$ cat config.mk
export PLATFORM = ihp-sg13g2
export DESIGN_NAME = decrypt_controller
export DESIGN_NICKNAME = d
export VERILOG_FILES = /design/src/rtl/decrypt_pkg.sv /design/src/rtl/decrypt_mac.sv /design/src/rtl/decrypt_controller.sv
export SDC_FILE = /design/constraint.sdc
export NUM_CORES = 1
export LEC_CHECK = 0
export BUFFER_PORTS_ARGS = -buffer_cell sg13g2_buf_2
export CAP_MARGIN = 5
export CORE_MARGIN = 20
export CORE_UTILIZATION = 55
export CTS_CLUSTER_DIAMETER = 60
export DETAILED_ROUTE_END_ITERATION = 7
export PLACE_DENSITY = 0.74
export SETUP_SLACK_MARGIN = 0.02
export SLEW_MARGIN = 20
export SYNTH_ARGS = -nofsm -noshare
export SYNTH_HDL_FRONTEND = slang
export SYNTH_SLANG_ARGS = --single-unit
$ cat constraint.sdc
create_clock -name clk -period 6.8 [get_ports clk]
set_input_delay 0.68 -clock clk [delete_from_list [all_inputs] [get_ports clk]]
set_output_delay 0.68 -clock clk [all_outputs]
set_load 0.05 [all_outputs]
$ cat src/rtl/decrypt_pkg.sv
// Shared definitions for the LWE decrypt controller.
//
// Holds the controller state encoding, the default LWE parameter set, the
// rounding constants that map a mod-q accumulator onto a mod-p plaintext,
// and helpers that size index/address fields from the dimension.
package decrypt_pkg;

    // Default parameter set: p = 2^6, q = 2^10, n = 10.
    localparam int DEF_PLAINTEXT_WIDTH  = 6;
    localparam int DEF_CIPHERTEXT_WIDTH = 10;
    localparam int DEF_DIMENSION        = 10;

    // Rounding maps an acc in [0, q) onto round(acc * p / q) mod p.
    // Shifting by CW-PW divides by q/p; adding half of that step first rounds.
    function automatic int round_shift(input int cw, input int pw);
        return cw - pw;
    endfunction

    function automatic int round_half(input int cw, input int pw);
        return 1 << (cw - pw - 1);
    endfunction

    localparam int ROUND_SHIFT = round_shift(DEF_CIPHERTEXT_WIDTH, DEF_PLAINTEXT_WIDTH);
    localparam int ROUND_HALF  = round_half(DEF_CIPHERTEXT_WIDTH, DEF_PLAINTEXT_WIDTH);

    // Width of a field able to index n distinct entries (at least 1 bit).
    function automatic int idx_width(input int n);
        return (n > 1) ? $clog2(n) : 1;
    endfunction

    typedef enum logic [2:0] {
        IDLE  = 3'd0,
        FETCH = 3'd1,
        DRAIN = 3'd2,
        ROUND = 3'd3,
        OUT   = 3'd4
    } state_e;

endpackage

$ cat src/rtl/decrypt_mac.sv
// Mod-q accumulator for b - <a,s>.
//
// Each returned memory beat is either a (a_i, s_i) pair, which is multiplied
// and subtracted, or the b term (tag == DIMENSION), which is added. All
// arithmetic is on CW-bit unsigned residues, so wrap-around is exactly mod q.
//
// Ports:
//   clk, rst   clock, synchronous active-high reset
//   clear_i    zero the accumulator (start of a new decryption)
//   valid_i    a memory beat is present on ct_data_i / sk_data_i
//   tag_i      index the beat was issued for
//   ct_data_i  ciphertext entry (a_i or b)
//   sk_data_i  key entry s_i (ignored for the b beat)
//   acc_o      current accumulator value
module decrypt_mac
    import decrypt_pkg::*;
#(
    parameter int CIPHERTEXT_WIDTH = DEF_CIPHERTEXT_WIDTH,
    parameter int DIMENSION        = DEF_DIMENSION,
    parameter int IDX_WIDTH        = idx_width(DEF_DIMENSION + 1)
) (
    input  logic                        clk,
    input  logic                        rst,
    input  logic                        clear_i,
    input  logic                        valid_i,
    input  logic [IDX_WIDTH-1:0]        tag_i,
    input  logic [CIPHERTEXT_WIDTH-1:0] ct_data_i,
    input  logic [CIPHERTEXT_WIDTH-1:0] sk_data_i,
    output logic [CIPHERTEXT_WIDTH-1:0] acc_o
);

    localparam logic [IDX_WIDTH-1:0] B_TAG = IDX_WIDTH'(DIMENSION);

    logic [CIPHERTEXT_WIDTH-1:0] acc_q, acc_d;
    logic [CIPHERTEXT_WIDTH-1:0] prod_lo;

    // Only the low CW bits of a_i * s_i matter mod q.
    assign prod_lo = ct_data_i * sk_data_i;

    always_comb begin
        acc_d = acc_q;
        if (clear_i) begin
            acc_d = '0;
        end else if (valid_i) begin
            if (tag_i == B_TAG) begin
                acc_d = acc_q + ct_data_i;
            end else begin
                acc_d = acc_q - prod_lo;
            end
        end
    end

    always_ff @(posedge clk) begin
        if (rst) begin
            acc_q <= '0;
        end else begin
            acc_q <= acc_d;
        end
    end

    assign acc_o = acc_q;

endmodule

$ cat src/rtl/decrypt_controller.sv
// LWE decryption sequencer.
//
// One start request walks ciphertext index 0..DIMENSION (key index
// 0..DIMENSION-1) through the single-port memories, accumulates
// b - <a,s> mod q, rounds the sum to a plaintext mod p and presents it on
// a valid/ready output.
//
// Handshake: result is offered with result_valid high and held stable until
// the cycle result_ready is also high; that cycle completes the transfer and
// the block returns to IDLE. start is only looked at in IDLE, so requests
// while busy (including the handshake cycle) are dropped.
//
// Ports:
//   clk, rst            clock, synchronous active-high reset
//   start               request one decryption
//   busy                high whenever not IDLE
//   sk_rd_en/sk_addr    key memory read port, data on sk_rd_data next cycle
//   ct_rd_en/ct_addr    ciphertext memory read port, data on ct_rd_data next cycle
//   result              decrypted plaintext
//   result_valid/ready  output handshake
module decrypt_controller
    import decrypt_pkg::*;
#(
    parameter int PLAINTEXT_MODULUS  = 64,
    parameter int PLAINTEXT_WIDTH    = DEF_PLAINTEXT_WIDTH,
    parameter int CIPHERTEXT_MODULUS = 1024,
    parameter int CIPHERTEXT_WIDTH   = DEF_CIPHERTEXT_WIDTH,
    parameter int DIMENSION          = DEF_DIMENSION
) (
    input  logic                               clk,
    input  logic                               rst,
    input  logic                               start,
    output logic                               busy,
    output logic                               sk_rd_en,
    output logic [$clog2(DIMENSION)-1:0]       sk_addr,
    input  logic [CIPHERTEXT_WIDTH-1:0]        sk_rd_data,
    output logic                               ct_rd_en,
    output logic [$clog2(DIMENSION+1)-1:0]     ct_addr,
    input  logic [CIPHERTEXT_WIDTH-1:0]        ct_rd_data,
    output logic [PLAINTEXT_WIDTH-1:0]         result,
    output logic                               result_valid,
    input  logic                               result_ready
);

    localparam int IW    = $clog2(DIMENSION + 1);
    localparam int SKW   = $clog2(DIMENSION);
    localparam int SHIFT = round_shift(CIPHERTEXT_WIDTH, PLAINTEXT_WIDTH);

    localparam logic [IW-1:0]               LAST_IDX = IW'(DIMENSION);
    localparam logic [CIPHERTEXT_WIDTH-1:0] HALF_C   =
        CIPHERTEXT_WIDTH'(round_half(CIPHERTEXT_WIDTH, PLAINTEXT_WIDTH));

    state_e                      state_q, state_d;
    logic [IW-1:0]               index_q, index_d;
    logic [PLAINTEXT_WIDTH-1:0]  result_q, result_d;
    logic                        beat_valid_q, beat_valid_d;
    logic [IW-1:0]               beat_tag_q, beat_tag_d;
    logic                        acc_clear;
    logic [CIPHERTEXT_WIDTH-1:0] acc;

    always_comb begin
        state_d      = state_q;
        index_d      = index_q;
        result_d     = result_q;
        acc_clear    = 1'b0;
        busy         = 1'b1;
        sk_rd_en     = 1'b0;
        sk_addr      = '0;
        ct_rd_en     = 1'b0;
        ct_addr      = '0;
        result_valid = 1'b0;
        // A read issued this cycle comes back next cycle, tagged with its index.
        beat_valid_d = 1'b0;
        beat_tag_d   = index_q;

        unique case (state_q)
            IDLE: begin
                busy = 1'b0;
                if (start) begin
                    state_d   = FETCH;
                    index_d   = '0;
                    acc_clear = 1'b1;
                end
            end
            FETCH: begin
                ct_rd_en     = 1'b1;
                ct_addr      = index_q;
                beat_valid_d = 1'b1;
                // The key has no entry at index n; that read fetches b only.
                if (index_q < LAST_IDX) begin
                    sk_rd_en = 1'b1;
                    sk_addr  = index_q[SKW-1:0];
                end
                index_d = index_q + IW'(1);
                if (index_q == LAST_IDX) begin
                    state_d = DRAIN;
                end
            end
            DRAIN: begin
                // The b beat lands in the accumulator at the end of this cycle.
                state_d = ROUND;
            end
            ROUND: begin
                // Sum is taken mod q, so the top-end round wraps to plaintext 0.
                result_d = PLAINTEXT_WIDTH'((acc + HALF_C) >> SHIFT);
                state_d  = OUT;
            end
            OUT: begin
                result_valid = 1'b1;
                if (result_ready) begin
                    state_d = IDLE;
                end
            end
            default: begin
                state_d = IDLE;
            end
        endcase
    end

    always_ff @(posedge clk) begin
        if (rst) begin
            state_q      <= IDLE;
            index_q      <= '0;
            result_q     <= '0;
            beat_valid_q <= 1'b0;
            beat_tag_q   <= '0;
        end else begin
            state_q      <= state_d;
            index_q      <= index_d;
            result_q     <= result_d;
            beat_valid_q <= beat_valid_d;
            beat_tag_q   <= beat_tag_d;
        end
    end

    assign result = result_q;

    decrypt_mac #(
        .CIPHERTEXT_WIDTH (CIPHERTEXT_WIDTH),
        .DIMENSION        (DIMENSION),
        .IDX_WIDTH        (IW)
    ) u_mac (
        .clk       (clk),
        .rst       (rst),
        .clear_i   (acc_clear),
        .valid_i   (beat_valid_q),
        .tag_i     (beat_tag_q),
        .ct_data_i (ct_rd_data),
        .sk_data_i (sk_rd_data),
        .acc_o     (acc)
    );

endmodule

==> summary.txt, run 1 <==
Run status
  – Outcome: complete, no violations

Logic synthesis
  – Most frequent cell after synthesis: xnor2_1
  – Synth Instances: 675
  – Mux share of post-synthesis cell area: 0.4620%
  – Share of the synthesized area in the top cell type: 17.46%
  – Yosys cell types: 35
  – Synth Flop Type: dfrbpq_1
  – Simple-Gate Fraction of Synth Area: 32.00%
  – Mean Syn Cell Area: 11.64 um^2
  – Synth top cells by count: 86 x xnor2_1, 83 x nand2_1, 75 x nor2_1
  – #FFs+latches synth: 28
  – Sequential share of the synthesized area: 17.46%
  – Ys Warns: 1
  – Compound-gate portion of the synthesized area: 20.83%
  – Area leader, netlist: dfrbpq_1
  – Largest cells by area after synthesis: dfrbpq_1 17%, xnor2_1 16%, nand2_1 7.7%, o21ai_1 7.4%, nor2_1 6.9%
  – XOR/XNOR Fraction of Synth Area: 20.51%
  – Synth Cell Area: 7855 um^2
  – Largest family of logic cells by synthesized area: simple AND/OR/NAND/NOR gates

Routing
  – Remaining antenna violation count: 0
  – Avg Vias per Cell: 6.151
  – Metal4 Wirelength: 441 um
  – Routed WL: 15.65 mm
  – Drt drc: 0
  – DRT Pass-1 Iters: 4
  – DR iter-0 viols: 266
  – Routed WL per cell: 21.32 um
  – WL Metal2: 8.452 mm
  – Metal3 routed WL: 6.753 mm
  – Vias: 4515

Pwr
  – Reg power frac: 32.5%
  – Comb pwr share: 59.2%
  – LEAKAGE: 352.5 nW
  – Internal Power: 0.4349 mW
  – P_sw: 0.2911 mW
  – Clk pwr share: 8.3%
  – Power Density: 88.43 nW/um^2
  – Peak supply drop: 0.001968 V
  – Switching Fraction: 40.07%

Worst setup path
  – Worst R2R Setup Slack: 4.26 ns
  – Critical path's top delay family: compound AO/OA/AOI/OAI gates
  – Element type at the critical path end: flip-flop
  – Slowest cell on the critical path: nand4_1
  – Critical R2R Capture: u_mac.acc_o[9]
  – Largest stage delay, worst path: 0.30 ns
  – Crit-path cells: buf_2 -> buf_1 -> buf_1 -> buf_1 -> and2_1 -> a22oi_1 -> xnor2_1 -> and2_1 -> o21ai_1 -> a221oi_1 -> xnor2_1 -> o21ai_1 -> nand4_1 -> a221oi_1 -> a22oi_1 -> or3_1 -> a21o_1 -> a21oi_2
  – R2r startpoint: u_mac.acc_o[3]
  – WP buf/inv: 4
  – Reg2Reg Depth: 14
  – Req. time, crit path: 6.87 ns
  – Worst Path Arrival: 3.43 ns
  – Crit path launch: ct_rd_data[0]
  – Worst path most repeated cell: buf_1
  – Startpoint type of the worst setup path: primary input
  – Crit Path Category: in -> reg
  – Crit-path max FO: 8
  – End point of the critical path: u_mac.acc_o[9]
  – Levels on crit path: 18

Clocking
  – CTS tree: built
  – Longest Clk Path Bufs: 2
  – Root Driver: buf_4
  – CTS Buf Count: 5
  – Reg clk slew, reported paths: 0.05 ns
  – CTS sink count: 28
  – Post-CTS setup buffers: 0
  – Hold-fix buffers, CTS: 0
  – Htree depth: 2
  – CTS resizes: 0
  – Clock Latency Late Sink: 0.19 ns

Layout
  – Final Cell Area: 8214 um^2
  – # diodes: 0
  – Fill count: 803
  – Final core utilization: 60.85%
  – Share of cells above drive strength 1: 6.948%
  – Nets: 760
  – Synth-to-layout area growth: 4.574%

STA
  – Setup TNS: 0 ns
  – Slew margin rel.: 85.71%
  – Least-Margin Pin Slew: 0.3583 ns
  – Final slew viol count: 0
  – Final Skew: 0.001992 ns
  – Final hold violation count: 0
  – Unrepaired setup endpoints after global routing: false
  – Max-fanout violation count: 0
  – Setup violators final: 0
  – Max Freq: 0.2979 GHz
  – Tcrit/Tclk final: 49.36%
  – Final worst slack: 3.443 ns
  – Final min period: 3.357 ns

Floorplanning
  – Row count: 30
  – I/O pin count: 42
  – Die extent in x: 159.5 um
  – Initial core utilization: 58.19%
  – Die Height: 159.5 um
  – Tap Cells: 0
  – Die ar.: 25440 um^2
  – Core ar.: 13500 um^2

Hold path
  – Class of the worst hold path: reg -> reg

Placement
  – Port Buffers: 41
  – DP Wirelength: 13.09 mm
  – Final GP Congestion: 0.4981
  – Dpl ws: 3.289 ns
  – Placement Cell Area: 8141 um^2

Run
  – MaxCap Viol Count: 0

Global routing
  – Largest net degree at the start of global routing: 9
  – Number of global-route vias before repair: 4335
  – GRT Overall Usage: 8.242%
  – Initial antenna violation count: 0
  – GR Overflow Total: 0
  – Wire length of the first global-routing pass: 25.81 mm
[worst reg2reg max path: stages (launching register included)]
cell	delay, ns
dfrbpq_1	0.23
inv_1	0.16
o21ai_1	0.13
a21oi_1	0.15
o21ai_1	0.18
o21ai_1	0.09
o21ai_1	0.14
nand2b_1	0.16
o21ai_1	0.12
nand4_1	0.30
a221oi_1	0.28
a22oi_1	0.15
or3_1	0.17
a21o_1	0.12
a21oi_2	0.05
[layer usage]
metal | track usage (%) | vias up | share of wire, %
Metal5 | 0 | - | 0
Metal1 | - | 2388 | -
Metal3 | 12.64 | 102 | 43
Metal4 | 0 | 0 | 2.8
Metal2 | 21.33 | 2025 | 54
[how the worst min path moves through the flow]
stage | startpoint | to | slack (ns) | cells after the start
floorplan | state_q[2] | state_q[1] | 0.28 | 1
detailed placement | result[1] | result[1] | 0.30 | 2
global placement | result[0] | result[0] | 0.29 | 2
CTS | result[1] | result[1] | 0.31 | 2
global route | result[1] | result[1] | 0.33 | 2
finish | result[4] | result[4] | 0.31 | 2
[flip-flops by register name, indices dropped and copies added (netlist names)]
| register | flops |
|---|---|
| beat_valid_q | 1 |
| state_q | 3 |
| beat_tag_d | 4 |
| result | 6 |
| u_mac.acc_o | 10 |
| beat_tag_q | 4 |
[logic make-up after synthesis]
family	count (synthesis)
other cells	1
mux	2
simple gates	299
buf+inv	74
compound gates	160
xor+xnor	111
flops	28
[layout make-up]
type | count | area (um^2) | share of cell area, %
Clock buffer | 5 | 72.58 | 0.8836
Inverter | 22 | 121.6 | 1.480
Multi-Input combinational cell | 572 | 5797 | 70.58
Sequential cell | 28 | 1372 | 16.70
Tie cell | 28 | 203.2 | 2.474
Timing Repair Buffer | 79 | 647.7 | 7.886
[power groups by stage]
stage                     logic, mW  registers [mW]  clock network [mW]
after global routing          0.473           0.236              0.0692
after detailed placement      0.425           0.239                   0
after floorplan               0.357           0.237                   0
after CTS                     0.427           0.236              0.0634
final                         0.430           0.236              0.0604
after global placement        0.409           0.239                   0
[cell usage in the layout, fill, tap and decap left out, types with 18 or more instances in the layout]
master and count:
nand3_1 18, xor2_1 25, xnor2_1 86, nor2_1 75
buf_2 41, dfrbpq_1 28, a21oi_1 46, o21ai_1 64
tiehi 28, and2_1 19, buf_1 38, nand2_1 83
inv_1 21, nor3_1 25
[through the flow]
stage               hold WS (ns)  std cells  power (mW)
CTS                       0.3097        734      0.7261
global placement          0.2914        729      0.6480
finish                    0.3071        734      0.7264
global route              0.3267        734      0.7782
floorplan                 0.2751        702      0.5936
detailed placement        0.2952        729      0.6644
No activity file was read; power rests on OpenSTA's default activity.
==> run 2, diff against run 1 <==
==> constraint.sdc (replaced) <==
create_clock -name clk -period 3.2 [get_ports clk]
set_input_delay 0.32 -clock clk [delete_from_list [all_inputs] [get_ports clk]]
set_output_delay 0.32 -clock clk [all_outputs]
set_load 0.05 [all_outputs]
==> summary.txt, run 2 (synthesis gave the netlist of run 1 again) <==
Run status
  – Outcome: complete, no violations

STA
  – Unrepaired setup endpoints after global routing: false
  – Slew margin rel.: 86.06% (+0.35 points)
  – Setup violators final: 0 (unchanged)
  – Max Freq: 0.3641 GHz
  – Least-Margin Pin Slew: 0.3496 ns (-0.008679 ns)
  – Final min period: 2.746 ns
  – Fin Hold WS: 0.3085 ns (+0.001410 ns)
  – Tcrit/Tclk final: 85.82%
  – Final worst slack: 0.4539 ns (-2.990 ns)
  – Final hold violation count: 0 (unchanged)
  – Final slew viol count: 0 (unchanged)
  – Final Skew: 0.004709 ns (+0.002717 ns)
  – Setup TNS: 0 ns (unchanged)
  – Max-fanout violation count: 0 (unchanged)

Clocking
  – Clock Latency Late Sink: 0.19 ns (about the same)
  – CTS Buf Count: 5 (unchanged)
  – Reg clk slew, reported paths: 0.05 ns (about the same)
  – Hold-fix buffers, CTS: 0 (unchanged)
  – Longest Clk Path Bufs: 2 (unchanged)
  – CTS resizes: 0 (unchanged)
  – CTS tree: built
  – CTS sink count: 28 (unchanged)
  – Htree depth: 2 (unchanged)
  – Root Driver: buf_4
  – Post-CTS setup buffers: 0 (unchanged)

Routing
  – DRT Pass-1 Iters: 4 (unchanged)
  – Routed WL per cell: 20.84 um (-2.3%)
  – Routed WL: 15.36 mm (-1.9%)
  – Avg Vias per Cell: 6.130 (-0.34%)
  – WL Metal2: 7.957 mm (-5.9%)
  – Metal3 routed WL: 7.022 mm (+4.0%)
  – Vias: 4518 (+0.066%)
  – DR iter-0 viols: 283 (+6.4%)
  – Drt drc: 0 (unchanged)
  – Metal4 Wirelength: 376 um (-15%)
  – Remaining antenna violation count: 0 (unchanged)

Worst setup path
  – Req. time, crit path: 3.27 ns (-3.60 ns)
  – Worst Path Arrival: 2.82 ns (-0.61 ns)
  – Crit-path max FO: 8 (unchanged)
  – Element type at the critical path end: flip-flop
  – Crit-path cells: buf_2 -> buf_1 -> buf_2 -> a22oi_1 -> a21oi_1 -> nand2_1 -> xnor2_1 -> xnor2_1 -> a21o_1 -> a21oi_1 -> o21ai_1 -> nand4_1 -> a221oi_1 -> a22oi_1 -> or3_1 -> a21o_1 -> a21oi_2
  – Largest stage delay, worst path: 0.26 ns (-0.04 ns)
  – Startpoint type of the worst setup path: primary input
  – Crit Path Category: in -> reg
  – Critical path's top delay family: compound AO/OA/AOI/OAI gates
  – Slowest cell on the critical path: a221oi_1
  – WP buf/inv: 3 (-1)

Layout
  – Fill count: 812 (+1.1%)
  – Synth-to-layout area growth: 4.897%
  – Nets: 763 (+0.39%)
  – # diodes: 0 (unchanged)
  – Final Cell Area: 8239 um^2 (+0.31%)
  – Final core utilization: 61.03% (+0.19 points)
  – Most frequent cells in the layout: 86 x xnor2_1, 83 x nand2_1, 75 x nor2_1
  – Share of cells above drive strength 1: 7.191% (+0.24 points)
  – Area of the multi-input gates: 5797 um^2 (unchanged)
  – Area occupied by registers: 1372 um^2 (unchanged)
  – Max reg flops: 10 (unchanged)
  – Commonest non-fill, non-tap cell in the layout: xnor2_1

Placement
  – Port Buffers: 41 (unchanged)
  – DP Wirelength: 12.88 mm (-1.6%)
  – Final GP Congestion: 0.5006 (+0.50%)
  – Placement Cell Area: 8167 um^2 (+0.31%)
  – Dpl ws: 0.2813 ns (-3.008 ns)

Floorplanning
  – Row count: 30 (unchanged)
  – Initial core utilization: 58.19% (unchanged)
  – Core ar.: 13500 um^2 (unchanged)
  – Tap Cells: 0 (unchanged)
  – Die extent in x: 159.5 um (unchanged)
  – I/O pin count: 42 (unchanged)
  – Die Height: 159.5 um (unchanged)
  – Die ar.: 25440 um^2 (unchanged)

Pwr
  – Peak supply drop: 0.004315 V (+120%)
  – Power Density: 185.8 nW/um^2 (+110%)
  – LEAKAGE: 351.0 nW (-0.43%)

Global routing
  – Initial antenna violation count: 0 (unchanged)
  – Largest net degree at the start of global routing: 9 (unchanged)
  – GR Overflow Total: 0 (unchanged)
  – Number of global-route vias before repair: 4481 (+3.4%)
  – Wire length of the first global-routing pass: 25.74 mm (-0.28%)
  – GRT Overall Usage: 8.169% (-0.073 points)

Run
  – MaxCap Viol Count: 0 (unchanged)

Hold path
  – Class of the worst hold path: reg -> reg
==> run 2: changes by cell type in the layout (fill, tap and decap cells not counted), sizes merged <==
cell	previous run	this run
buf	84	87
==> run 2: power breakdown <==
group	switching [mW]	total (mW)	internal [mW]
Clock	0.0694	0.127	0.0578
Sequential	0.0114	0.503	0.491
Combinational	0.524	0.900	0.376
Total	0.605	1.53	0.925
==> run 2: cell type report <==
class / count / area share (%)
timing repair buffer: 82 / 8.170
clock buffer: 5 / 0.8809
tie: 28 / 2.466
multi-input combinational: 572 / 70.36
sequential: 28 / 16.65
inverter: 22 / 1.475
==> run 2: metal layers <==
| layer | part of all wire (%) | vias up | track usage [%] |
|---|---|---|---|
| Metal1 | - | 2389 | - |
| Metal2 | 52 | 2037 | 19.96 |
| Metal3 | 46 | 92 | 13.43 |
| Metal4 | 2.4 | 0 | 0 |
| Metal5 | 0 | - | 0 |
==> run 2: worst min-delay path, stage by stage, from the launching register on <==
cell and delay [ns]:
dfrbpq_1 0.18, a21oi_1 0.07, nor2_1 0.03
==> run 2: path summary, 6_finish.rpt <==
| check | depth (start not counted) | slack [ns] | endpoint | start |
|---|---|---|---|---|
| max | 17 | 0.45 | u_mac.acc_o[9] | ct_rd_data[0] |
| min | 2 | 0.31 | result[3] | result[3] |
| max reg2reg | 14 | 0.72 | u_mac.acc_o[9] | u_mac.acc_o[3] |
| min reg2reg | 2 | 0.31 | result[3] | result[3] |
==> run 2: metrics by stage <==
step / cells / total power [mW]
6_report: 737 / 1.531
5_1_grt: 737 / 1.642
4_1_cts: 737 / 1.528
3_5_place_dp: 732 / 1.397
3_3_place_gp: 732 / 1.377
2_1_floorplan: 702 / 1.261
